`src/rtl/csa_serial_add_ctrl.sv`:
```
// Serial wide adder: pushes one nibble per clock through a single 4-bit
// carry-skip slice. The inter-nibble carry is held in a register.
// Control uses a start/busy/done handshake. The block also counts how many
// nibbles had all four propagate bits set, which are the nibbles that used
// the skip path.

// 4-bit carry-skip slice: ripple carry plus a bypass mux.
// The bypass is taken when every bit propagates.
module carryskip_adder (
  input  logic [3:0] a_i,
  input  logic [3:0] b_i,
  input  logic       cin_i,
  output logic [3:0] sum_o,
  output logic       cout_o,
  output logic       skip_o
);

  logic [3:0] p;
  logic [3:0] g;
  logic [4:0] c;

  // Propagate/generate, ripple chain, then the skip mux on the block carry.
  always_comb begin
    p    = a_i ^ b_i;
    g    = a_i & b_i;
    c    = '0;
    c[0] = cin_i;
    for (int i = 0; i < 4; i++) begin
      c[i+1] = g[i] | (p[i] & c[i]);
    end
    sum_o  = p ^ c[3:0];
    skip_o = &p;
    // When all bits propagate, the ripple result equals cin.
    // The bypass therefore cannot change the arithmetic result.
    cout_o = skip_o ? cin_i : c[4];
  end

endmodule

module csa_serial_add_ctrl #(
  parameter int NIBBLES = 4,
  parameter int CW      = 5
) (
  input  logic                   clk,
  input  logic                   rst,
  input  logic                   start,
  input  logic [4*NIBBLES-1:0]   a,
  input  logic [4*NIBBLES-1:0]   b,
  input  logic                   cin,
  output logic                   busy,
  output logic                   done,
  output logic [4*NIBBLES-1:0]   sum,
  output logic                   cout,
  output logic [CW-1:0]          skip_cnt
);

  localparam int IW = (NIBBLES > 1) ? $clog2(NIBBLES) : 1;
  localparam logic [IW-1:0] LAST_IDX = IW'(NIBBLES - 1);

  typedef enum logic [1:0] {
    S_IDLE = 2'd0,
    S_RUN  = 2'd1,
    S_DONE = 2'd2
  } state_t;

  state_t                  state_q, state_d;
  logic [IW-1:0]           idx_q, idx_d;
  logic                    carry_q, carry_d;
  logic [NIBBLES-1:0][3:0] sum_q, sum_d;
  logic                    cout_q, cout_d;
  logic [CW-1:0]           skip_q, skip_d;
  logic [NIBBLES-1:0][3:0] a_q, b_q;

  logic       accept;
  logic [3:0] slice_sum;
  logic       slice_cout;
  logic       slice_skip;

  carryskip_adder u_slice (
    .a_i    (a_q[idx_q]),
    .b_i    (b_q[idx_q]),
    .cin_i  (carry_q),
    .sum_o  (slice_sum),
    .cout_o (slice_cout),
    .skip_o (slice_skip)
  );

  // Next-state, datapath updates and start acceptance (IDLE or DONE only).
  always_comb begin
    // NOTE: every output of this block gets a default first, so no path can
    // leave a signal unassigned and infer a latch.
    state_d = state_q;
    idx_d   = idx_q;
    carry_d = carry_q;
    sum_d   = sum_q;
    cout_d  = cout_q;
    skip_d  = skip_q;
    accept  = start && (state_q == S_IDLE || state_q == S_DONE);

    case (state_q)
      S_RUN: begin
        sum_d[idx_q] = slice_sum;
        carry_d      = slice_cout;
        if (slice_skip) begin
          skip_d = skip_q + CW'(1);
        end
        if (idx_q == LAST_IDX) begin
          cout_d  = slice_cout;
          idx_d   = '0;
          state_d = S_DONE;
        end else begin
          idx_d = idx_q + IW'(1);
        end
      end
      S_DONE:  state_d = S_IDLE;
      S_IDLE:  state_d = S_IDLE;
      default: state_d = S_IDLE;
    endcase

    // Acceptance in DONE gives back-to-back operation. Results clear here.
    // cout is not cleared and keeps its old value until the next DONE.
    if (accept) begin
      state_d = S_RUN;
      idx_d   = '0;
      carry_d = cin;
      sum_d   = '0;
      skip_d  = '0;
    end
  end

  // Control and result registers with synchronous active-high reset.
  always_ff @(posedge clk) begin
    // NOTE: sequential state uses non-blocking assignments only.
    // All registers then update together from the values before the edge.
    if (rst) begin
      state_q <= S_IDLE;
      idx_q   <= '0;
      carry_q <= 1'b0;
      sum_q   <= '0;
      cout_q  <= 1'b0;
      skip_q  <= '0;
    end else begin
      state_q <= state_d;
      idx_q   <= idx_d;
      carry_q <= carry_d;
      sum_q   <= sum_d;
      cout_q  <= cout_d;
      skip_q  <= skip_d;
    end
  end

  // Operand capture on acceptance.
  always_ff @(posedge clk) begin
    // NOTE: the operand registers have no reset. They are always loaded
    // before RUN reads them, so a reset value would only add gates.
    if (accept) begin
      a_q <= a;
      b_q <= b;
    end
  end

  assign busy     = (state_q == S_RUN);
  assign done     = (state_q == S_DONE);
  assign sum      = sum_q;
  assign cout     = cout_q;
  assign skip_cnt = skip_q;

endmodule
```
`config.mk`:
```
export PLATFORM = asap7
export DESIGN_NAME = csa_serial_add_ctrl
export DESIGN_NICKNAME = d
export VERILOG_FILES = /design/src/rtl/csa_serial_add_ctrl.sv
export SDC_FILE = /design/constraint.sdc
export NUM_CORES = 1
export LEC_CHECK = 0
export ABC_AREA = 1
export BUFFER_PORTS_ARGS = -buffer_cell BUFx2_ASAP7_75t_R
export CAP_MARGIN = 20
export CORE_MARGIN = 2
export CORE_UTILIZATION = 30
export CORNER = TC
export CTS_CLUSTER_DIAMETER = 15
export DETAILED_ROUTE_END_ITERATION = 8
export HOLD_SLACK_MARGIN = 6.0
export PLACE_DENSITY_LB_ADDON = 0.15
export SLEW_MARGIN = 25
export SYNTH_ARGS = -nofsm -noshare
export SYNTH_HDL_FRONTEND = slang
export SYNTH_SLANG_ARGS = --single-unit
```
`constraint.sdc`:
```
# times in ps, capacitances in fF
create_clock -name clk -period 560 [get_ports clk]
set_clock_uncertainty 5 [all_clocks]
set_input_delay 28 -clock clk [delete_from_list [all_inputs] [get_ports clk]]
set_output_delay 28 -clock clk [all_outputs]
set_load 2 [all_outputs]
```
* Yosys cells after proc, flatten, opt, wreduce, memory -nomap -nowiden
Index checks and enable logic that the tools add are counted.
Storage, ports and cells: flip-flop bits (word level) 59, input bits 36, output and inout port bits 24
Cells by class: $add $sub $neg 2, magnitude comparators 2, equal/unequal tests 4, muxes and demuxes 14, bitwise operators 12, reduce and logical (&&, ||, !) cells 10
Operators by type and width (number):
- 4-bit binary-select mux with 2-bit select | 2
- 16-bit bitwise mux | 1
- 4-bit two-way mux | 3
- 4-bit demux with 2-bit select | 1
- 4-bit bitwise XOR | 2
- 1-bit two-way mux | 6
- 5-bit by 1-bit adder with 5-bit output, second input constant | 1
- 5-bit AND reduction | 1
- 1-bit AND | 4
- 4-bit AND | 1
- 2-bit equality test, second input constant | 2
- 1-bit bitwise OR | 4
- 4-bit AND reduction | 1
- 2-bit by 3-bit less-than comparator with 1-bit output, second input constant | 1
- 3-bit by 1-bit != test with 1-bit output, second input constant | 1
- 3-bit OR reduction | 1
- 2-bit by 1-bit adder with 2-bit output, second input constant | 1
- 2-bit by 1-bit equality test with 1-bit output, second input constant | 1
- 2-bit by 1-bit >= comparator with 1-bit output, second input constant | 1
- 1-bit logical AND | 2
- 2-bit logical NOT | 1
- 2-bit two-way mux | 1
- 2-bit AND reduction | 1
- 2-bit nonzero test | 1
- other kinds (3) | 3

* Logic depth before layout (Yosys ltp)
Gate-level depths: netlist of the first run.
depth after elaboration 14, mapped depth 16

* Modules after synthesis
A second synthesis of the first run with hierarchy kept.
Second synthesis, totals: cells, all modules 351, area, all modules 42.515 um^2
By module, submodules not included:
- csa_serial_add_ctrl | instances 1, cells each 332, area each 40.270 um^2, seq. area each 17.204 um^2
- carryskip_adder | instances 1, cells each 19, area each 2.245 um^2, seq. area each 0.000 um^2

* Least setup slack after synthesis of the first run
Ideal clock, no wire load.
kind register to register, start register idx_q[0], end register sum_q (netlist bit sum[7]), setup time 20.3 ps, data arrival time 436.0 ps, setup slack 98.7 ps, cell stages (with the launch flop) 15, path buffers 1, cell sequence DFFHQNx1 INVx4 BUFx6f NOR2x1 OAI21x1 NAND2x2 FAx1 INVx1 FAx1 INVx1 FAx1 INVx1 FAx1 NAND2x1 OA211x2
On the way: word-level cells in the longest chain between the ends 11, elaborated cells between the ends (all ways) 19, classes of those cells order compare: 2; mux: 7; bitwise: 9; reduce/logical: 1
Ends and longest elaborated chain:
- start: declaration | line 67 | logic [IW-1:0] idx_q, idx_d;
- start signal: assignment | line 144 | idx_q <= idx_d;
- 4-bit binary-select mux with 2-bit select, on equally long branches | line 80, 81
- 4-bit two-way mux, on equally long branches | line 80, 81
- 4-bit bitwise XOR | line 24 | p = a_i ^ b_i;
- 1-bit AND | line 29 | c[i+1] = g[i] | (p[i] & c[i]);
- 1-bit bitwise OR | line 29
- 1-bit AND | line 29
- 1-bit bitwise OR | line 29
- 1-bit AND | line 29
- 1-bit bitwise OR | line 29
- 4-bit bitwise XOR | line 31 | sum_o = p ^ c[3:0];
- 16-bit bitwise mux * | line 102 | sum_d[idx_q] = slice_sum;
- end signal: assignment | line 146 | sum_q <= sum_d;
- end: declaration | line 69 | logic [NIBBLES-1:0][3:0] sum_q, sum_d;
Every way passes the cells marked *; elsewhere a longest branch is shown, timed or not. The select of a mux whose other input is x is not followed. A chain may end at the register's enable or synchronous reset.

* Worst setup path after layout of the first run
start register idx_q[0], end register carry_q
On the way: word-level cells in the longest chain between the ends 14, elaborated cells between the ends (all ways) 18, classes of those cells mux: 7; bitwise: 10; reduce/logical: 1
Ends and longest elaborated chain:
- 4-bit binary-select mux with 2-bit select, on equally long branches | line 80, 81
- 4-bit two-way mux, on equally long branches | line 80, 81
- 4-bit bitwise XOR | line 24
- 1-bit AND | line 29
- 1-bit bitwise OR | line 29
- 1-bit AND | line 29
- 1-bit bitwise OR | line 29
- 1-bit AND | line 29
- 1-bit bitwise OR | line 29
- 1-bit AND | line 29
- 1-bit bitwise OR | line 29
- 1-bit two-way mux * | line 35 | cout_o = skip_o ? cin_i : c[4];
- 1-bit two-way mux * | line 100 | case (state_q)
- 1-bit two-way mux * | line 122 | if (accept) begin
- end signal: assignment | line 145 | carry_q <= carry_d;
- end: declaration | line 68 | logic carry_q, carry_d;
Marked as above.

==> metrics.txt, run 1 <==
status finished, final reports clean; DP Area 48.8 sq um; syn avg cell area 0.134 sq um; setup tns final 0 ps; ANT cells 0; CTS Buffer Depth 2; Cells after Synth 324; arrival time worst endpoint 501 ps; first-pass GRT wire length 1390 um; vias in the first global route 2807; Clock Root Buffer BUFx4; static leakage 45.6 nW; Worst-Margin Slew 260 ps; Avg Vias per Cell 5.32; Fill cells 721; area of the multi-input gates 22.7 sq um; CTS sink cnt 59; core footprint 139 sq um; clock-pin slew on the worst setup and hold paths 20 ps; Synth Net Count 364; drt drc 0; Starting Density 31.2%; Post-Route WL 846 um; pwr dens 6240 nW/um^2; DR top layer M5; Startpoint Class register; via count 2872; total track usage 4.22%; library cells used by synthesis 26; r2r worst-path depth 15; maxcap violations 0; TritonCTS Buffers 9; first drt pass iteration count 3; Nets 489; top cells by area, synth DFFHQNx1 (40%), NOR2x1 (13%), AO21x1 (7.9%), OAI21x1 (5.7%), NAND2x1 (3.6%); Critical Path End carry_q$_SDFFE_PP0P_; dominant synthesized flop cell DFFHQNx1; grt ovf 0; area grow syn2layout 28.1%; synthesized area 43.3 sq um; Synth area leader DFFHQNx1; final worst-path cycle share 80.2%; worst-path fanout max 19; die width 16.0 um; num rows 43; Max Clk Rate 2230 MHz; register area share after synthesis 39.8%; Pins Over Slew Limit 0; die area 256 sq um; Setup violations, final 0; Hold Crit Class input port to register; Post-DP HPWL 637 um; crit path kind register to register; M3 wire len 360 um; Seq cells post-synth 59; Die Height 16.0 um; I/O pins 60; Finished Cell Area 55.4 sq um; RR Endpoint carry_q$_SDFFE_PP0P_; post-CTS setup buffers 0; ys async rst share 0%; Synth warnings 1; slew margin rel. 18.8%; largest net degree at the start of global routing 68; share of layout cells above drive strength 1 43.2%; DR WL/cell 1.57 um; Buffers on Ports 59; crit end category register; VDD IR max 1.81 mV; list of most frequent post-synthesis cells NOR2x1 (63), DFFHQNx1 (59), AO21x1 (39); critical path launch point idx_q[0]$_SDFFE_PP0P_; Cell Count, Final, Fillers Out 540; Final ANT Viol Nets 0; share of the synthesized area in the top cell type 39.8%; launching point of the worst reg2reg path idx_q[0]$_SDFFE_PP0P_; Placed Cells incl. Taps 458; CP Data Required Time 612 ps; global placer's final weighted congestion 0.539; count leader, synth NOR2x1; M4 wire len 50 um; reg2reg setup slack 111 ps; Worst-Skew Late Latency 62 ps; starting DRC count in detailed routing 56; CTS tree done; register area 17.2 sq um; RSZ-0062 raised after global routing false; H-tree depth 3; M2 Wirelength 393 um; Tmin final 449 ps; Fin. Hold Viols 0
-- where the power goes --
group	total [mW]	switching (mW)	leakage, nW	internal, mW
clock network	0.0990	0.0437	2.17	0.0553
registers	0.150	0.0104	13.3	0.140
logic	0.0966	0.0518	30.1	0.0447
total	0.346	0.106	45.6	0.240
-- cells by family after synthesis --
| family | count (synthesis) | share of synthesized area [%] |
|---|---|---|
| buf+inv | 52 | 7.85 |
| compound gates | 86 | 20.4 |
| simple gates | 112 | 25.9 |
| xor+xnor | 11 | 4.18 |
| flops | 59 | 39.8 |
| fa+ha+maj | 4 | 1.89 |
-- worst max-delay path: stages, from the launching register on --
cell	delay [ps]
DFFHQNx1	65
BUFx3	57
NOR2x1	25
OAI21x1	22
NAND2x2	17
FAx1	27
INVx1	18
FAx1	23
INVx1	19
FAx1	24
INVx1	18
FAx1	22
INVx1	16
AO21x1	22
AO21x1	22
OA211x2	35
-- cells in the final DEF, fill, tap and decap left out, types with 2 or more instances in the layout --
master,Yosys,routed
BUFx2,10,128
NOR2x1,63,63
DFFHQNx1,59,59
AO21x1,39,39
INVx1,32,32
OAI21x1,21,21
NAND2x1,18,18
OA211x2,13,13
NOR2x2,10,10
AOI21x1,9,9
BUFx4,0,9
NAND2x2,8,8
NAND3x1,5,5
AND3x1,5,5
BUFx3,2,5
XNOR2x2,4,4
XOR2x2,4,4
OA21x2,4,4
FAx1,4,4
XOR2x1,3,3
AND2x2,3,3
INVx2,2,2
BUFx10,0,2
BUFx4f,0,2
-- stage by stage --
stage	util [%]	hold WS [ps]	worst slack (ps)	total power, mW
3_3_place_gp	35.2	47.9	110	0.245
6_report	40.0	10.9	111	0.346
4_1_cts	40.0	8.79	110	0.350
2_1_floorplan	-	31.2	98.7	0.230
5_1_grt	40.0	8.33	87.8	0.359
3_5_place_dp	35.2	48.2	109	0.245
-- worst min-delay path by stage --
stage	start	slack, ps	end	cells after the start
2_1_floorplan	b[12]	31	b_q[12]$_DFFE_PP_	1
3_3_place_gp	a[11]	48	a_q[11]$_DFFE_PP_	2
3_5_place_dp	a[10]	48	a_q[10]$_DFFE_PP_	2
4_1_cts	rst	9	state_q[0]$_SDFFE_PP0P_	4
5_1_grt	cin	8	carry_q$_SDFFE_PP0P_	3
6_report	rst	11	state_q[0]$_SDFFE_PP0P_	4
-- sequential cells by signal, indices dropped and copies added (netlist names) --
name	flops
cout	1
state_q	2
idx_q	2
carry_q	1
sum	16
b_q	16
a_q	16
skip_cnt	5
-- routing by layer --
| metal | GRT usage (%) | up-vias |
|---|---|---|
| M7 | 0 | - |
| M1 | - | 1269 |
| M2 | 9.48 | 1482 |
| M4 | 1.89 | 38 |
| M6 | 0 | 0 |
| M3 | 7.30 | 83 |
| M5 | 2.10 | 0 |
-- what timing repair did --
item	4_1_cts	5_1_grt
resized for setup	0	0
hold buffers	66	0
endpoints found under the hold margin	35	0
-- area by class of cell --
cell class,instances,share of cell area [%]
multi-input combinational,213,40.9
sequential,59,31.0
timing repair buffer,130,17.2
tap,86,4.53
clock buffer,16,3.21
inverter,36,3.08
No activity file was read; power rests on OpenSTA's default activity.
==> run 2: changes to the inputs <==
==> constraint.sdc (replaced) <==
# times in ps, capacitances in fF
create_clock -name clk -period 470 [get_ports clk]
set_clock_uncertainty 5 [all_clocks]
set_input_delay 23.5 -clock clk [delete_from_list [all_inputs] [get_ports clk]]
set_output_delay 23.5 -clock clk [all_outputs]
set_load 2 [all_outputs]
==> metrics.txt, run 2 (synthesis results as in run 1) <==
final hold slack 8.76 ps (was 10.9 ps); launching point of the worst reg2reg path idx_q[0]$_SDFFE_PP0P_ (unchanged); clock-pin slew on the worst setup and hold paths 21 ps (was 20 ps); Hold Crit Class input port to register (unchanged); Setup violations, final 0 (unchanged); largest net degree at the start of global routing 43 (was 68); critical path launch point idx_q[0]$_SDFFE_PP0P_ (unchanged); die width 16.0 um (unchanged); final worst-path cycle share 90.4% (was 80.2%); Crit-path slowest cell DFFHQNx1 (unchanged); RSZ-0062 raised after global routing false (unchanged); Worst path max stage delay 68 ps (was 65 ps); total chip power 0.444 mW (was 0.346 mW); M4 wire len 61 um (was 50 um); CTS sink cnt 59 (unchanged); crit end category register (unchanged); core footprint 139 sq um (unchanged); Worst-Skew Late Latency 62 ps (about the same); pwr dens 7830 nW/um^2 (was 6240 nW/um^2); min-delay src a[15] (was rst); CP Data Required Time 523 ps (was 612 ps); setup tns final 0 ps (unchanged); total track usage 4.28% (was 4.22%); Avg Vias per Cell 5.38 (was 5.32); first drt pass iteration count 3 (unchanged); Nets 499 (was 489); area of the multi-input gates 22.7 sq um (unchanged); crit-path leading delay family buffers and inverters (unchanged); Post-DP HPWL 665 um (was 637 um); Cell Count, Final, Fillers Out 550 (was 540); TritonCTS Buffers 9 (unchanged); DR WL/cell 1.57 um (about the same); status finished, final reports clean (unchanged); most frequent cells in the layout BUFx2 (133), NOR2x1 (63), DFFHQNx1 (59), AO21x1 (39), INVx1 (32) (was BUFx2 (128), NOR2x1 (63), DFFHQNx1 (59), AO21x1 (39), INVx1 (32)); CTS tree done (unchanged); leading cell type in the layout, fill and taps excluded BUFx2 (unchanged); post-CTS setup buffers 0 (unchanged); Fin. Hold Viols 0 (unchanged); first-pass GRT wire length 1420 um (was 1390 um); starting DRC count in detailed routing 64 (was 56); area grow syn2layout 31.0% (was 28.1%); vias in the first global route 2940 (was 2807); Die Height 16.0 um (unchanged); global placer's final weighted congestion 0.543 (was 0.539); register area 17.2 sq um (unchanged); slew margin rel. 57.5% (was 18.8%); Crit. path cell count 15 (unchanged); M3 wire len 369 um (was 360 um); static leakage 47.5 nW (was 45.6 nW); Clock Root Buffer BUFx4 (unchanged); ANT cells 0 (unchanged); Final ANT Viol Nets 0 (unchanged); Pins Over Slew Limit 0 (unchanged); crit path kind register to register (unchanged); CTS Buffer Depth 2 (unchanged); I/O pins 60 (unchanged); WHS Path Cells 4 (unchanged); Placed Cells incl. Taps 461 (was 458); CP Cell Sequence BUFx6f > NOR2x1 > OAI21x1 > NAND2x2 > FAx1 > INVx1 > FAx1 > INVx1 > FAx1 > INVx1 > FAx1 > INVx1 > AO21x1 > AO21x1 > OA211x2 (was BUFx3 > NOR2x1 > OAI21x1 > NAND2x2 > FAx1 > INVx1 > FAx1 > INVx1 > FAx1 > INVx1 > FAx1 > INVx1 > AO21x1 > AO21x1 > OA211x2); Max Clk Rate 2350 MHz (was 2230 MHz); Tmin final 425 ps (was 449 ps); Post-Route WL 865 um (was 846 um); Fill cells 737 (was 721); r2r worst-path depth 15 (unchanged); Worst-Margin Slew 136 ps (was 260 ps); Starting Density 31.2% (unchanged); M2 Wirelength 393 um (unchanged); worst-path fanout max 19 (unchanged); drt drc 0 (unchanged); maxcap violations 0 (unchanged); H-tree depth 3 (unchanged); CP Buf/Inv Count 5 (unchanged); num rows 43 (unchanged); grt ovf 0 (unchanged); VDD IR max 1.87 mV (was 1.81 mV); share of layout cells above drive strength 1 44.4% (was 43.2%); die area 256 sq um (unchanged); Buffers on Ports 59 (unchanged); via count 2961 (was 2872); arrival time worst endpoint 478 ps (was 501 ps); Startpoint Class register (unchanged)
[run 2: cell count changes in the layout (fill, tap and decap cells not counted)]
| cell | before | now |
|---|---|---|
| BUFx4f | 2 | 1 |
| INVx3 | 0 | 1 |
| BUFx24 | 0 | 1 |
| BUFx2 | 128 | 133 |
| BUFx3 | 5 | 7 |
| BUFx6f | 0 | 1 |
| BUFx10 | 2 | 3 |
[run 2: report_power, final]
group	leakage, nW	switching [mW]	internal [mW]	total, mW
Combinational	31.2	0.0632	0.0567	0.120
Clock	2.99	0.0562	0.0886	0.145
Sequential	13.3	0.0124	0.167	0.179
[run 2: final timing paths]
| check | endpoint | slack [ps] |
|---|---|---|
| max | carry_q$_SDFFE_PP0P_ | 45 |
| min | a_q[15]$_DFFE_PP_ | 9 |
| max reg2reg | carry_q$_SDFFE_PP0P_ | 45 |
| min reg2reg | sum[12]$_SDFFE_PP0P_ | 48 |
[run 2: repair_timing]
action,CTS,global route
resized for setup,0,0
hold buffers,68,5
endpoints found under the hold margin,36,5
[run 2: layer usage]
layer / vias up / global-route usage [%] / share of wire [%]
M1: 1289 / - / -
M2: 1527 / 9.86 / 45
M3: 105 / 7.33 / 43
M4: 40 / 2.14 / 7.1
M5: 0 / 1.76 / 4.5
M6: 0 / 0 / 0
M7: - / 0 / 0
[run 2: worst register-to-register path: stages, from the launching register on]
cell	delay, ps
DFFHQNx1	68
BUFx6f	39
NOR2x1	29
OAI21x1	20
NAND2x2	17
FAx1	26
INVx1	17
FAx1	22
INVx1	18
FAx1	24
INVx1	18
FAx1	22
INVx1	16
AO21x1	22
AO21x1	21
OA211x2	34
[run 2: stage by stage]
stage | util (%) | instance area (sq um) | setup WS (ps)
finish | 40.9 | 56.7 | 45.0
global route | 40.9 | 56.7 | 23.6
CTS | 40.7 | 56.3 | 44.1
detailed placement | 35.5 | 49.1 | 45.9
global placement | 35.5 | 49.1 | 44.2
floorplan | - | 43.3 | 8.73
[run 2: cell type report]
| class | count | area share (%) |
|---|---|---|
| clock buffers | 15 | 3.81 |
| well taps | 86 | 4.42 |
| clock inverters | 1 | 0.129 |
| flip-flops and latches | 59 | 30.3 |
| inverters | 36 | 3.01 |
| multi-input cells | 213 | 40.0 |
| repair buffers | 140 | 18.3 |
==> run 3: changes to the inputs <==
--- a/config.mk
+++ b/config.mk
@@ -14,7 +14,6 @@
 export CTS_CLUSTER_DIAMETER = 15
 export DETAILED_ROUTE_END_ITERATION = 8
 export HOLD_SLACK_MARGIN = 6.0
-export PLACE_DENSITY_LB_ADDON = 0.15
 export SLEW_MARGIN = 25
 export SYNTH_ARGS = -nofsm -noshare
 export SYNTH_HDL_FRONTEND = slang
==> metrics.txt, run 3 (synthesis results as in run 1) <==
RSZ-0062 raised after global routing false (unchanged); Startpoint Class register (unchanged); starting DRC count in detailed routing 91 (was 64); crit end category register (unchanged); VDD IR max 1.90 mV (was 1.87 mV); drt drc 0 (unchanged); DR WL/cell 1.52 um (was 1.57 um); grt ovf 0 (unchanged); CTS Hold Bufs 68 (unchanged); Avg Vias per Cell 5.30 (was 5.38); reg2reg setup slack 45 ps (about the same); die width 16.0 um (unchanged); post-cts sizing count 0 (unchanged); final worst-path cycle share 90.4% (about the same); total track usage 4.19% (was 4.28%); Worst-Margin Slew 160 ps (was 136 ps); die area 256 sq um (unchanged); Hold Crit Class input port to register (unchanged); register area 17.2 sq um (unchanged); CTS tree done (unchanged); Worst path max stage delay 68 ps (about the same); crit path kind register to register (unchanged); share of layout cells above drive strength 1 45.3% (was 44.4%); vias in the first global route 2901 (was 2940); via count 2959 (was 2961); clock-pin slew on the worst setup and hold paths 22 ps (was 21 ps); global placer's final weighted congestion 0.537 (was 0.543); post-CTS setup buffers 0 (unchanged); TritonCTS Buffers 9 (unchanged); first drt pass iteration count 3 (unchanged); M2 Wirelength 370 um (was 393 um); leading cell type in the layout, fill and taps excluded BUFx2 (unchanged); Max Clk Rate 2350 MHz (about the same); Starting Density 31.2% (unchanged); H-tree depth 3 (unchanged); Buffers on Ports 59 (unchanged); num rows 43 (unchanged); arrival time worst endpoint 469 ps (was 478 ps); Nets 507 (was 499); Fin. Hold Viols 0 (unchanged); static leakage 47.8 nW (was 47.5 nW); Placed Cells incl. Taps 460 (was 461); Clock Root Buffer BUFx4 (unchanged); ANT cells 0 (unchanged); Tmin final 425 ps (about the same); I/O pins 60 (unchanged); area grow syn2layout 32.2% (was 31.0%); Setup violations, final 0 (unchanged); largest net degree at the start of global routing 37 (was 43); Post-DP HPWL 655 um (was 665 um); worst-path fanout max 19 (unchanged); Pins Over Slew Limit 0 (unchanged); area of the multi-input gates 22.7 sq um (unchanged); Post-Route WL 849 um (was 865 um); CTS sink cnt 59 (unchanged); most frequent cells in the layout BUFx2 (141), NOR2x1 (63), DFFHQNx1 (59), AO21x1 (39), INVx1 (32) (was BUFx2 (133), NOR2x1 (63), DFFHQNx1 (59), AO21x1 (39), INVx1 (32)); CP Data Required Time 514 ps (was 523 ps); CP Cell Sequence BUFx6f > NOR2x1 > OAI21x1 > NAND2x2 > FAx1 > INVx1 > FAx1 > INVx1 > FAx1 > INVx1 > FAx1 > BUFx3 > NAND2x1 > OA211x2 (was BUFx6f > NOR2x1 > OAI21x1 > NAND2x2 > FAx1 > INVx1 > FAx1 > INVx1 > FAx1 > INVx1 > FAx1 > INVx1 > AO21x1 > AO21x1 > OA211x2); M3 wire len 380 um (was 369 um); Worst-Skew Late Latency 62 ps (about the same); pwr dens 7710 nW/um^2 (was 7830 nW/um^2); slew margin rel. 50.1% (was 57.5%); setup tns final 0 ps (unchanged); status finished, final reports clean (unchanged); Die Height 16.0 um (unchanged); CTS Buffer Depth 2 (unchanged); M4 wire len 56 um (was 61 um); first-pass GRT wire length 1380 um (was 1420 um); maxcap violations 0 (unchanged); Critical Path Most Common Cell FAx1; Cell Count, Final, Fillers Out 558 (was 550); Fill cells 724 (was 737); core footprint 139 sq um (unchanged); Final ANT Viol Nets 0 (unchanged); Crit-path slowest cell DFFHQNx1 (unchanged)
-- run 3: cell types whose count changed in the layout (fill, tap and decap cells not counted) --
cell and delta:
BUFx4f +2, BUFx2 +8, BUFx10 -1, BUFx3 -1
-- run 3: final timing paths --
| check | endpoint | from | depth (start not counted) |
|---|---|---|---|
| max reg2reg | sum[7]$_SDFFE_PP0P_ | idx_q[0]$_SDFFE_PP0P_ | 14 |
| max | sum[7]$_SDFFE_PP0P_ | idx_q[0]$_SDFFE_PP0P_ | 14 |
| min | a_q[0]$_DFFE_PP_ | a[0] | 4 |
| min reg2reg | sum[13]$_SDFFE_PP0P_ | sum[13]$_SDFFE_PP0P_ | 1 |
-- run 3: layout make-up --
type | count | share of cell area, %
tap | 86 | 4.38
sequential | 59 | 30.1
clock inverter | 1 | 0.127
clock buffer | 15 | 3.69
multi-input combinational | 213 | 39.6
inverter | 36 | 2.98
timing repair buffer | 148 | 19.1
-- run 3: metal layers --
layer | global-route usage (%) | up-vias | share of wire (%)
M5 | 1.93 | 0 | 4.7
M3 | 7.43 | 108 | 45
M7 | 0 | - | 0
M6 | 0 | 0 | 0
M1 | - | 1305 | -
M2 | 9.27 | 1505 | 44
M4 | 1.95 | 41 | 6.6
-- run 3: power breakdown --
part	switching (mW)	internal, mW
registers	0.0125	0.167
clock network	0.0558	0.0854
logic	0.0633	0.0576
total	0.132	0.310
-- run 3: metrics by stage --
stage               setup slack, ps  utilization, %  cell area, sq um  hold slack [ps]  power, mW
floorplan                      8.73               -              43.3             26.7      0.274
global placement               45.0            35.4              49.1             43.5      0.295
detailed placement             43.5            35.4              49.1             43.6      0.295
CTS                            43.6            40.6              56.2             6.66      0.443
global route                   25.5            41.3              57.2             6.05      0.457
finish                         45.1            41.3              57.2             9.86      0.441
-- run 3: worst max-delay path: cells and delay by family (launching register included) --
family | cells | cell delay [ps]
buf+inv | 5 | 120
compound gates | 2 | 49
simple gates | 3 | 49
fa+ha+maj | 4 | 112
flops | 1 | 68
